### src/rtl/hv_bundle_seq_pkg.sv
// Shared types for the HV bundle sequencer: FSM state encoding and the
// smallest bundle size the bundler can complete.
package hv_bundle_seq_pkg;

    typedef enum logic [2:0] {
        S_IDLE,
        S_RD,
        S_RD_WAIT,
        S_ISSUE,
        S_HOLD,
        S_DONE_WAIT,
        S_RES_WAIT,
        S_WRITE
    } BundleSeq_State_t;

    localparam int MIN_NUM_HV = 2;

endpackage

### src/rtl/hv_bundle_sequencer.sv
// Streams element d of every hypervector into the bundler as one bundle,
// then writes the bundled result to result-memory address d, for all d.
module hv_bundle_sequencer
    import hv_bundle_seq_pkg::*;
#(
    parameter int HV_DATA_WIDTH = 32,
    parameter int HV_DIM        = 1024,
    parameter int ADDR_WIDTH    = 16,
    parameter int CNT_WIDTH     = 8,
    parameter int RD_LAT        = 1,
    parameter int RES_LAT       = 2
) (
    input  logic                       clk,
    input  logic                       reset_n,
    input  logic                       start,
    input  logic [ADDR_WIDTH-1:0]      base_addr,
    input  logic [CNT_WIDTH-1:0]       num_hv,
    output logic                       busy,
    output logic                       finished,
    output logic                       error,
    output logic                       rd_en,
    output logic [ADDR_WIDTH-1:0]      rd_addr,
    input  logic [HV_DATA_WIDTH-1:0]   rd_data,
    output logic                       bnd_valid,
    output logic                       bnd_first,
    output logic                       bnd_last,
    output logic [HV_DATA_WIDTH-1:0]   bnd_data,
    input  logic                       bnd_ready,
    input  logic                       bnd_done,
    input  logic [HV_DATA_WIDTH-1:0]   bnd_data_out,
    output logic                       wr_en,
    output logic [$clog2(HV_DIM)-1:0]  wr_addr,
    output logic [HV_DATA_WIDTH-1:0]   wr_data
);

    localparam int DIM_W   = $clog2(HV_DIM);
    localparam int LAT_MAX = (RD_LAT > RES_LAT) ? RD_LAT : RES_LAT;
    localparam int LAT_W   = (LAT_MAX < 2) ? 1 : $clog2(LAT_MAX);

    localparam logic [LAT_W-1:0]      RD_WAIT_INIT  = LAT_W'(RD_LAT - 1);
    localparam logic [LAT_W-1:0]      RES_WAIT_INIT = LAT_W'(RES_LAT - 1);
    localparam logic [DIM_W-1:0]      D_LAST        = DIM_W'(HV_DIM - 1);
    localparam logic [ADDR_WIDTH-1:0] K_STRIDE      = ADDR_WIDTH'(HV_DIM);
    localparam logic [CNT_WIDTH-1:0]  NUM_MIN       = CNT_WIDTH'(MIN_NUM_HV);

    BundleSeq_State_t r_state;
    BundleSeq_State_t w_state_nxt;

    logic [ADDR_WIDTH-1:0]    r_col_addr;
    logic [ADDR_WIDTH-1:0]    r_elem_addr;
    logic [CNT_WIDTH-1:0]     r_num_hv;
    logic [CNT_WIDTH-1:0]     r_k;
    logic [DIM_W-1:0]         r_d;
    logic [LAT_W-1:0]         r_cnt;
    logic [HV_DATA_WIDTH-1:0] r_bnd_data;
    logic [HV_DATA_WIDTH-1:0] r_wr_data;

    logic r_busy, r_finished, r_error, r_rd_en;
    logic r_bnd_valid, r_bnd_first, r_bnd_last, r_wr_en;

    logic w_busy_nxt, w_finished_nxt, w_error_nxt, w_rd_en_nxt;
    logic w_bnd_valid_nxt, w_bnd_first_nxt, w_bnd_last_nxt, w_wr_en_nxt;

    logic w_start_ok, w_start_bad, w_k_last, w_d_last, w_cnt_zero;

    assign w_start_ok  = (r_state == S_IDLE) && start && (num_hv >= NUM_MIN);
    assign w_start_bad = (r_state == S_IDLE) && start && (num_hv < NUM_MIN);
    assign w_k_last    = (r_k == r_num_hv - CNT_WIDTH'(1));
    assign w_d_last    = (r_d == D_LAST);
    assign w_cnt_zero  = (r_cnt == '0);

    always_ff @(posedge clk or negedge reset_n) begin
        if (!reset_n) r_state <= S_IDLE;
        else          r_state <= w_state_nxt;
    end

    always_comb begin
        w_state_nxt = r_state;
        case (r_state)
            S_IDLE:      if (w_start_ok) w_state_nxt = S_RD;
            S_RD:        w_state_nxt = S_RD_WAIT;
            S_RD_WAIT:   if (w_cnt_zero) w_state_nxt = S_ISSUE;
            S_ISSUE:     if (bnd_ready) w_state_nxt = S_HOLD;
            S_HOLD:      w_state_nxt = w_k_last ? S_DONE_WAIT : S_RD;
            S_DONE_WAIT: if (bnd_done) w_state_nxt = S_RES_WAIT;
            S_RES_WAIT:  if (w_cnt_zero) w_state_nxt = S_WRITE;
            S_WRITE:     w_state_nxt = w_d_last ? S_IDLE : S_RD;
            default:     w_state_nxt = S_IDLE;
        endcase
    end

    // Output flops are loaded from the next state so every strobe is registered.
    always_comb begin
        w_rd_en_nxt     = (w_state_nxt == S_RD);
        w_bnd_valid_nxt = (r_state == S_ISSUE) && bnd_ready;
        w_bnd_first_nxt = w_bnd_valid_nxt && (r_k == '0);
        w_bnd_last_nxt  = r_bnd_last;
        if (w_bnd_valid_nxt && w_k_last)
            w_bnd_last_nxt = 1'b1;
        else if (w_state_nxt == S_WRITE)
            w_bnd_last_nxt = 1'b0;
        w_wr_en_nxt     = (w_state_nxt == S_WRITE);
        w_busy_nxt      = (w_state_nxt != S_IDLE);
        w_finished_nxt  = (r_state == S_WRITE) && w_d_last;
        w_error_nxt     = w_start_bad;
    end

    always_ff @(posedge clk or negedge reset_n) begin
        if (!reset_n) begin
            r_rd_en     <= 1'b0;
            r_bnd_valid <= 1'b0;
            r_bnd_first <= 1'b0;
            r_bnd_last  <= 1'b0;
            r_wr_en     <= 1'b0;
            r_busy      <= 1'b0;
            r_finished  <= 1'b0;
            r_error     <= 1'b0;
        end else begin
            r_rd_en     <= w_rd_en_nxt;
            r_bnd_valid <= w_bnd_valid_nxt;
            r_bnd_first <= w_bnd_first_nxt;
            r_bnd_last  <= w_bnd_last_nxt;
            r_wr_en     <= w_wr_en_nxt;
            r_busy      <= w_busy_nxt;
            r_finished  <= w_finished_nxt;
            r_error     <= w_error_nxt;
        end
    end

    // Addressing steps by HV_DIM per hypervector and by one per dimension,
    // so base + k*HV_DIM + d never needs a multiplier.
    always_ff @(posedge clk or negedge reset_n) begin
        if (!reset_n) begin
            r_col_addr  <= '0;
            r_elem_addr <= '0;
            r_num_hv    <= '0;
            r_k         <= '0;
            r_d         <= '0;
            r_cnt       <= '0;
            r_bnd_data  <= '0;
            r_wr_data   <= '0;
        end else begin
            case (r_state)
                S_IDLE: begin
                    if (w_start_ok) begin
                        r_num_hv    <= num_hv;
                        r_col_addr  <= base_addr;
                        r_elem_addr <= base_addr;
                        r_k         <= '0;
                        r_d         <= '0;
                    end
                end
                S_RD: r_cnt <= RD_WAIT_INIT;
                S_RD_WAIT: begin
                    if (w_cnt_zero) r_bnd_data <= rd_data;
                    else            r_cnt      <= r_cnt - LAT_W'(1);
                end
                S_HOLD: begin
                    if (!w_k_last) begin
                        r_k         <= r_k + CNT_WIDTH'(1);
                        r_elem_addr <= r_elem_addr + K_STRIDE;
                    end
                end
                S_DONE_WAIT: r_cnt <= RES_WAIT_INIT;
                S_RES_WAIT: begin
                    if (w_cnt_zero) r_wr_data <= bnd_data_out;
                    else            r_cnt     <= r_cnt - LAT_W'(1);
                end
                S_WRITE: begin
                    if (!w_d_last) begin
                        r_d         <= r_d + DIM_W'(1);
                        r_k         <= '0;
                        r_col_addr  <= r_col_addr + ADDR_WIDTH'(1);
                        r_elem_addr <= r_col_addr + ADDR_WIDTH'(1);
                    end
                end
                default: ;
            endcase
        end
    end

    assign busy      = r_busy;
    assign finished  = r_finished;
    assign error     = r_error;
    assign rd_en     = r_rd_en;
    assign rd_addr   = r_elem_addr;
    assign bnd_valid = r_bnd_valid;
    assign bnd_first = r_bnd_first;
    assign bnd_last  = r_bnd_last;
    assign bnd_data  = r_bnd_data;
    assign wr_en     = r_wr_en;
    assign wr_addr   = r_d;
    assign wr_data   = r_wr_data;

endmodule

### config.mk
export PLATFORM = asap7
export DESIGN_NAME = hv_bundle_sequencer
export DESIGN_NICKNAME = d
export VERILOG_FILES = /design/src/rtl/hv_bundle_seq_pkg.sv /design/src/rtl/hv_bundle_sequencer.sv
export SDC_FILE = /design/constraint.sdc
export NUM_CORES = 1
export LEC_CHECK = 0
export ABC_CLOCK_PERIOD_IN_PS = 780
export BUFFER_PORTS_ARGS = -buffer_cell BUFx2_ASAP7_75t_R
export CAP_MARGIN = 25
export CORE_UTILIZATION = 34
export CORNER = WC
export DETAILED_ROUTE_END_ITERATION = 10
export GPL_TIMING_DRIVEN = 1
export PLACE_DENSITY = 0.61
export SLEW_MARGIN = 40
export SYNTH_ARGS = -nofsm -noshare
export SYNTH_HDL_FRONTEND = slang
export SYNTH_SLANG_ARGS = --single-unit
export TNS_END_PERCENT = 20
### constraint.sdc
# times in ps, capacitances in fF
create_clock -name clk -period 780 [get_ports clk]
set_clock_uncertainty 20 [all_clocks]
set_input_delay 78 -clock clk [delete_from_list [all_inputs] [get_ports clk]]
set_output_delay 78 -clock clk [all_outputs]
set_load 1 [all_outputs]
==> impl_metrics.tcl, run 1 <==
set metrics [dict create \
    first_global_vias 7668 \
    fp-row-count 64 \
    cts_made_buffers 17 \
    layout.nets 1314 \
    dp_slack_ps 161.1 \
    r2r-start "wr_addr[1]" \
    crit_required_ps 852 \
    worst_pin_slew_ps 181.0 \
    stdcell_count 1361 \
    most-common-layout-cells "BUFx2, DFFASRHQNx1, TIEHIx1" \
    timing.critical_path.cells "OR4x1 -> OR4x2 -> OA21x2 -> NOR3x1 -> OR2x2 -> OA21x2" \
    nFillCells 1504 \
    grt_pass1_wl_um 3903 \
    critical_path_depth 6 \
    ant_nets 0 \
    min_period_ps 626.0 \
    p_leak_nw 1440 \
    endpoint "rd_addr[11]" \
    layout-drive-gt1-share_pct 40.71 \
    wire_per_inst_um 1.795 \
    crit_arrival_ps 698 \
    ys_seq_area_share_pct 48.62 \
    clock_latency_ps 125 \
    boundaryPins 191 \
    critPathCaptureType "flop" \
    ys_types 45 \
    maxCapViolCount 0 \
    final_hold_viol_count 0 \
    syn_inst 743 \
    cts.sinks 134 \
    maxSlewViolCount 0 \
    tritoncts "built" \
    startpoint "wr_addr[1]" \
    yosysTopAreaCell "DFFASRHQNx1" \
    diodes 0 \
    crit_fanout 13 \
    firstDrtPassIters 4 \
    min_period_over_period_pct 80.26 \
    grt_max_degree 66 \
    power_density_mw_per_mm2 6031 \
    setup_tns_ps 0 \
    wirelength_um 2443 \
    grt_usage_pct 7.850 \
    place.detailed.instances 1163 \
    drt_iter0_drc 241 \
    area_growth_pct 37.41 \
    gr-total-overflow 0 \
    path_buf_inv 0 \
    rsz0062_at_grt "no" \
    r2r_slack_ps 154 \
    ys_warn_count 1 \
    finalWorstSetupSlack_ps 154.0 \
    peakVddDrop_mv 2.028 \
    status "completed" \
    vias 8393 \
    crit_slowest_cell "DFFASRHQNx1" \
    worstRegToRegCells 6 \
    core_um2 302.3 \
    place_congestion 0.5408 \
    die_y_um 19.53 \
    path_class "flop to flop" \
    place_hpwl_um 1683 \
    critPathTopFamily "simple AND/OR/NAND/NOR gates" \
    hp-class "input port to flop" \
    synth.top_cell.area_share_pct 48.62 \
    portBuffers 190 \
    synth_ff_type "DFFASRHQNx1" \
    clk_pin_slew_ps 22 \
    crit_top_cell "OA21x2" \
    initial_utilization_pct 34.56 \
    cts_setup_buffers 0 \
    cts_root_buf "BUFx4" \
    cts_buffer_depth 2 \
    cts-htree-levels 4 \
    setup_violations 0 \
    r2r_end "rd_addr[11]" \
    final_common_cell "BUFx2" \
    drc_errors 0 \
    syn_area_um2 104.5 \
    slowest_delay_ps 111 \
    die_w_um 19.53 \
    syn_area_per_cell_um2 0.1406 \
    die_area_um2 381.4 \
    ys_ff_latch 134 \
    critPathLaunchType "flop" \
    netlist_top_cells_area "DFFASRHQNx1, AO21x1, NOR2x1" \
    async_flop_share_pct 100.0 \
    worst_slew_margin_rel_pct 43.45 \
    viasPerCell 6.167 \
    max_clock_freq_ghz 1.597 \
]
-- metal layers --
metal | GRT usage [%] | share of wire, % | vias up | routed length [um]
M1 | - | - | 3253 | -
M2 | 19.97 | 42 | 4564 | 1016
M3 | 14.17 | 45 | 497 | 1093
M4 | 2.514 | 10 | 79 | 254
M5 | 2.094 | 3.2 | 0 | 78
M6 | 0 | 0 | 0 | 0
M7 | 0 | 0 | - | 0
-- worst min path at each step --
stage | slack, ps | depth (start not counted) | to | start
3_3_place_gp | 64 | 1 | rd_addr[8] | rd_addr[8]
6_report | 5 | 4 | rd_addr[1] | base_addr[1]
3_5_place_dp | 62 | 1 | wr_data[27] | reset_n
2_1_floorplan | 30 | 0 | bnd_data[0] | reset_n
5_1_grt | 0.1 | 3 | r_state[1] | bnd_done
4_1_cts | 0.8 | 4 | r_col_addr[4] | base_addr[4]
-- sequential cells by signal (all words and copies together) (netlist names) --
register	flops
bnd_data	32
wr_data	32
r_col_addr	16
rd_addr	16
wr_addr	10
r_k	8
r_num_hv	8
r_state	3
bnd_first	1
bnd_last	1
bnd_valid	1
busy	1
error	1
finished	1
r_cnt	1
rd_en	1
wr_en	1
-- per-stage QoR --
step	hold WS, ps	power, mW	area (um^2)	util, %
final	4.731	0.8658	143.6	47.49
after global routing	0.09930	0.9026	143.6	47.49
after CTS	0.7875	0.8637	142.5	47.14
after detailed placement	62.28	0.6864	125.6	41.54
after global placement	64.44	0.6833	125.0	41.33
after floorplan	29.75	0.5997	110.3	-
-- worst min-delay path, cell delays in order --
cell and delay (ps):
BUFx2 23, BUFx2 28, AOI221x1 26, AOI21x1 16
-- Yosys cell counts, types with 2 or more instances --
| master | number |
|---|---|
| AO22x2 | 4 |
| XOR2x2 | 8 |
| AND3x1 | 17 |
| INVx1 | 132 |
| AOI221x1 | 2 |
| DFFASRHQNx1 | 134 |
| BUFx2 | 33 |
| BUFx8 | 2 |
| OA21x2 | 28 |
| AND5x1 | 6 |
| OA211x2 | 6 |
| OR4x2 | 3 |
| NOR2x1 | 84 |
| BUFx6f | 3 |
| OR2x2 | 11 |
| AND4x1 | 12 |
| XNOR2x2 | 16 |
| NAND2x1 | 28 |
| OR5x1 | 2 |
| OR4x1 | 11 |
| OAI21x1 | 16 |
| NOR3x1 | 2 |
| AOI21x1 | 15 |
| BUFx3 | 3 |
| OR3x1 | 20 |
| AO221x1 | 10 |
| AND2x2 | 17 |
| AOI211x1 | 2 |
| AO32x1 | 9 |
| AO21x1 | 92 |
-- cell type report --
class	count	area [um^2]	area share [%]
clock buffer	23	4.505	3.138
clock inverter	8	0.7436	0.5179
inverter	132	5.774	4.022
multi-input combinational	432	43.93	30.60
sequential	134	50.80	35.38
tap	128	3.732	2.600
tie	134	5.861	4.082
timing repair buffer	370	28.23	19.66
-- power breakdown --
group | internal [mW] | leakage (nW) | switching, mW | total [mW]
Clock | 0.0977 | 105 | 0.0662 | 0.164
Combinational | 0.208 | 1030 | 0.183 | 0.392
Sequential | 0.248 | 309 | 0.0613 | 0.310
-- repair_timing --
action / CTS / global route
hold endpoints to repair: 179 / 2
gates resized for setup: 0 / 0
hold buffers: 160 / 1
-- logic make-up after synthesis --
group	Yosys count	synth area share, %
xor+xnor	24	3.684
simple gates	219	19.38
buf+inv	176	9.308
compound gates	189	18.96
flops	134	48.62
other cells	1	0.04186
Power figures use the tool's default switching activity.
==> run 2: changes to the inputs <==
- ABC_CLOCK_PERIOD_IN_PS: 780 -> 580
- clock period: 780 -> 580 ps (I/O delays scaled with it)
==> run 2 against run 1 <==
Effect of this change: via count is 6.1% higher; first-iteration DRC count fell by 15%; worst setup slack got worse by 130 ps; clock power is 24% higher; largest power group unchanged; utilization up 2.4 points; final area increased by 5.1%.
==> impl_metrics.tcl, run 2 (same netlist as run 1, synthesis figures left out) <==
set metrics [dict create \
    status "completed" \
    portBuffers 190 \
    critPathLaunchType "flop" \
    tritoncts "built" \
    dp_slack_ps 28.05 \
    place_congestion 0.5429 \
    maxSlewViolCount 0 \
    viasPerCell 6.048 \
    comb_power_share_pct 50.7 \
    postCtsHoldBufs 244 \
    clkPwrFrac_pct 16.4 \
    crit_slowest_cell "DFFASRHQNx1" \
    p_total_mw 1.235 \
    wire_per_inst_um 1.766 \
    cts_buffer_depth 2 \
    maxCapViolCount 0 \
    worst_slew_margin_rel_pct 39.65 \
    path_class "flop to flop" \
    cts-htree-levels 4 \
    die_y_um 19.53 \
    die_area_um2 381.4 \
    diodes 0 \
    finalWorstSetupSlack_ps 24.41 \
    power_density_mw_per_mm2 8186 \
    place_hpwl_um 1748 \
    place_area_um2 127.4 \
    first_global_vias 8374 \
    die_w_um 19.53 \
    fp-row-count 64 \
    peakVddDrop_mv 2.490 \
    max_clock_freq_ghz 1.800 \
    grt_pass1_wl_um 4153 \
    area_growth_pct 44.42 \
    grt_usage_pct 8.352 \
    initial_utilization_pct 34.56 \
    cts_setup_buffers 0 \
    final_common_cell "BUFx2" \
    cts_made_buffers 17 \
    clock_latency_ps 127 \
    wirelength_um 2601 \
    layout.nets 1425 \
    slowest_delay_ps 107 \
    drc_errors 0 \
    layout-drive-gt1-share_pct 45.65 \
    p_leak_nw 1535 \
    critPathCaptureType "flop" \
    path_buf_inv 0 \
    p_int_uw 786.3 \
    final_hold_viol_count 0 \
    worst_pin_slew_ps 193.1 \
    crit_required_ps 650 \
    crit_arrival_ps 626 \
    setup_tns_ps 0 \
    r2r_slack_ps 24 \
    gr-total-overflow 0 \
    ant_nets 0 \
    cts.sinks 134 \
    timing.critical_path.cells "AND4x1 -> XNOR2x2 -> OA211x2 -> NAND3x1 -> AND5x1 -> AO221x1" \
    boundaryPins 191 \
    critPathTopFamily "simple AND/OR/NAND/NOR gates" \
    hold_slack_ps 4.407 \
    power_switching_share_pct 36.21 \
    rsz0062_at_grt "no" \
    hp-class "input port to flop" \
    switchingPower_uw 447.3 \
    seqPwrFrac_pct 32.9 \
    min_period_over_period_pct 95.79 \
    setup_violations 0 \
    cts_root_buf "BUFx4" \
    core_um2 302.3 \
    firstDrtPassIters 4 \
    drt_iter0_drc 204 \
    grt_max_degree 68 \
    final_area_um2 150.9 \
    min_period_ps 555.6 \
    most-common-layout-cells "BUFx2, DFFASRHQNx1, TIEHIx1" \
    vias 8909 \
    crit_fanout 11 \
    clk_pin_slew_ps 24 \
]
## run 2: worst min-delay path, delay by kind of cell
family / cells / cell delay, ps
buffers and inverters: 3 / 69
AOI/OAI and AO/OA: 2 / 45
## run 2: worst paths after layout
| path | end | cells past startpoint | startpoint |
|---|---|---|---|
| setup reg to reg | r_k[3] | 6 | r_num_hv[3] |
| hold reg to reg | rd_addr[4] | 1 | rd_addr[4] |
| min in group asynchronous | wr_data[22] | 5 | reset_n |
| max in group asynchronous | r_col_addr[2] | 5 | reset_n |
| setup / recovery | r_k[3] | 6 | r_num_hv[3] |
| hold / removal | r_col_addr[15] | 5 | base_addr[15] |
## run 2: layout make-up
cell class / count / area, um^2
clock inverters: 13 / 1.429
tie cells: 134 / 5.861
well taps: 128 / 3.732
multi-input cells: 432 / 43.93
repair buffers: 481 / 35.85
fillers: 1559 / 151.4
inverters: 132 / 5.774
clock buffers: 19 / 3.514
flip-flops and latches: 134 / 50.80
## run 2: power by group through the flow
stage	clock network (mW)	logic (mW)	registers, mW
after floorplan	0	0.398	0.408
after global placement	0	0.531	0.408
after detailed placement	0	0.533	0.409
after CTS	0.207	0.622	0.405
after global routing	0.215	0.661	0.412
final	0.203	0.626	0.406
## run 2: per-layer routing
layer  share of wire (%)  vias up  wire length (um)  global-route usage, %
M7                     0        -                 0                      0
M6                     0        0                 0                      0
M5                   3.2        0                82                  2.157
M4                    11       85               285                  2.656
M3                    46      547              1194                  15.89
M2                    40     4801              1039                  20.31
M1                     -     3476                 -                      -
## run 2: through the flow
stage / cells / util [%]
after floorplan: 876 / -
after global placement: 1190 / 42.14
after global routing: 1473 / 49.91
after detailed placement: 1190 / 42.14
final: 1473 / 49.91
after CTS: 1466 / 49.69
==> run 3: changes to the inputs <==
- ABC_AREA: unset -> 1
==> run 3 against run 2 <==
Effect of this change: first-iteration DRC count is 38% lower; sequential share of layout area is 1.1 points lower; highest routed layer unchanged; synthesized cell count is 4.3% higher; power is 4.6% higher; critical path type unchanged; die area is 3.1% higher; final area is 3.5% higher; worst setup slack better by 7.7 ps; non-clock buffer count is 2 lower; utilization is 0.16 points higher; synthesized area is 3.4% higher.
==> impl_metrics.tcl, run 3 <==
set metrics [dict create \
    status "completed" \
    dp_slack_ps 36.34 \
    stdcell_count 1513 \
    ys_top_cells_by_count "INVx1, DFFASRHQNx1, NAND2x1" \
    seqPwrFrac_pct 31.0 \
    setup_violations 0 \
    path_buf_inv 1 \
    min_period_ps 547.8 \
    diodes 0 \
    cts-htree-levels 4 \
    place.detailed.instances 1222 \
    final_common_cell "BUFx2" \
    cts_made_buffers 17 \
    place_hpwl_um 1733 \
    grt_max_degree 64 \
    first_global_vias 8249 \
    async_flop_share_pct 100.0 \
    cts_resized 0 \
    most-common-layout-cells "BUFx2, INVx1, DFFASRHQNx1, TIEHIx1, NAND2x1" \
    maxSlewViolCount 0 \
    maxCapViolCount 0 \
    p_leak_nw 1582 \
    comb_power_share_pct 51.6 \
    crit_slowest_cell "DFFASRHQNx1" \
    wirelength_um 2457 \
    power_density_mw_per_mm2 8273 \
    crit_arrival_ps 617 \
    power_switching_share_pct 36.96 \
    syn_area_per_cell_um2 0.1395 \
    netlist_top_cells_area "DFFASRHQNx1, NAND2x1, NOR2x1" \
    ys_types 34 \
    drt_iter0_drc 126 \
    grt_usage_pct 7.728 \
    vias 8620 \
    critPathCaptureType "flop" \
    ys_warn_count 1 \
    initial_utilization_pct 34.66 \
    clock_latency_ps 125 \
    finalWorstSetupSlack_ps 32.15 \
    core_um2 311.8 \
    die_y_um 19.83 \
    slowest_delay_ps 118 \
    worst_pin_slew_ps 159.5 \
    viasPerCell 5.697 \
    clk_pin_slew_ps 22 \
    tritoncts "built" \
    min_period_over_period_pct 94.46 \
    setup_tns_ps 0 \
    worst_slew_margin_rel_pct 50.17 \
    ys_ff_latch 134 \
    final_hold_viol_count 0 \
    clkPwrFrac_pct 17.4 \
    critPathLaunchType "flop" \
    gr-total-overflow 0 \
    peakVddDrop_mv 2.334 \
    rsz0062_at_grt "no" \
    postLayoutCoreUtil_pct 50.07 \
    layout-drive-gt1-share_pct 45.19 \
    place_congestion 0.5540 \
    ant_nets 0 \
    wire_per_inst_um 1.624 \
    area_growth_pct 44.45 \
    drc_errors 0 \
    p_total_mw 1.292 \
    die_w_um 19.83 \
    timing.critical_path.cells "NOR2x1 -> AND2x2 -> NAND3x1 -> NAND2x1 -> AOI21x1 -> BUFx6f -> NOR2x1 -> AOI21x1" \
    crit_required_ps 649 \
    cts_buffer_depth 2 \
    path_class "flop to flop" \
    switchingPower_uw 477.4 \
    portBuffers 190 \
    fp-row-count 65 \
    synth.most_common_cell "INVx1" \
    hp-class "input port to flop" \
    synth_ff_type "DFFASRHQNx1" \
    layout.nets 1463 \
    syn_inst 775 \
    grt_pass1_wl_um 3939 \
    syn_area_um2 108.1 \
    ys_seq_area_share_pct 47.00 \
    critPathTopFamily "simple AND/OR/NAND/NOR gates" \
    synth.top_cell.area_share_pct 47.00 \
    max_clock_freq_ghz 1.825 \
    crit_fanout 40 \
    boundaryPins 191 \
    cts.sinks 134 \
    die_area_um2 393.2 \
    yosysTopAreaCell "DFFASRHQNx1" \
    firstDrtPassIters 3 \
    p_int_uw 812.6 \
    cts_root_buf "BUFx4" \
]
-- run 3: path summary, 6_finish.rpt --
kind	start	end	slack, ps	cells after the start
worst min register to register	wr_addr[6]	wr_addr[6]	63	1
worst max register to register	r_state[1]	r_col_addr[12]	32	8
min in group asynchronous	reset_n	bnd_data[9]	24	6
worst max-delay path	r_state[1]	r_col_addr[12]	32	8
max in group asynchronous	reset_n	wr_data[23]	373	7
worst min-delay path	base_addr[15]	r_col_addr[15]	6	5
-- run 3: what timing repair did --
item	in CTS	in global routing
endpoints found under the setup margin	0	0
hold endpoints to repair	164	6
hold buffers	252	3
setup buffers	0	0
-- run 3: cells by family (layout without fill, tap and decap cells) --
kind of cell	count (synthesis)	after routing	share of synthesized area (%)
AO/OA/AOI/OAI	191	191	18.62
flip-flops	134	134	47.00
XOR/XNOR	17	17	2.536
AND/OR/NAND/NOR	250	250	22.95
other	1	134	0.04047
buffers and inverters	182	657	8.863
-- run 3: through the flow --
stage	area, um^2	hold WS, ps
6_report	156.1	5.837
5_1_grt	156.1	0.006883
4_1_cts	155.4	-15.60
3_5_place_dp	131.7	57.25
3_3_place_gp	130.8	62.09
2_1_floorplan	113.9	9.752
-- run 3: final cells by class --
type,count,area (um^2)
clock buffer,28,5.059
clock inverter,4,0.3208
fill,1655,155.7
inverter,146,6.401
multi-input combinational,458,47.66
sequential,134,50.80
tap,130,3.791
tie,134,5.861
timing repair buffer,479,36.23
-- run 3: routing by layer --
layer | GRT usage (%) | wire length (um) | up-vias
M7 | 0 | 0 | -
M6 | 0 | 0 | 0
M5 | 2.129 | 88 | 0
M4 | 2.772 | 281 | 93
M3 | 14.87 | 1139 | 457
M2 | 18.17 | 948 | 4614
M1 | - | - | 3456
-- run 3: power by group through the flow --
| stage | Clock [mW] | Combinational, mW | Sequential, mW |
|---|---|---|---|
| after global routing | 0.237 | 0.704 | 0.407 |
| after global placement | 0 | 0.569 | 0.403 |
| after detailed placement | 0 | 0.574 | 0.403 |
| final | 0.224 | 0.667 | 0.400 |
| after floorplan | 0 | 0.457 | 0.396 |
| after CTS | 0.229 | 0.666 | 0.400 |
-- run 3: worst register-to-register path: cells and delay by family, from the launching register on --
| family | cells | stage delay (ps) |
|---|---|---|
| AOI/OAI and AO/OA | 2 | 56 |
| buffers and inverters | 1 | 71 |
| DFF | 1 | 118 |
| and+or+nand+nor | 5 | 248 |
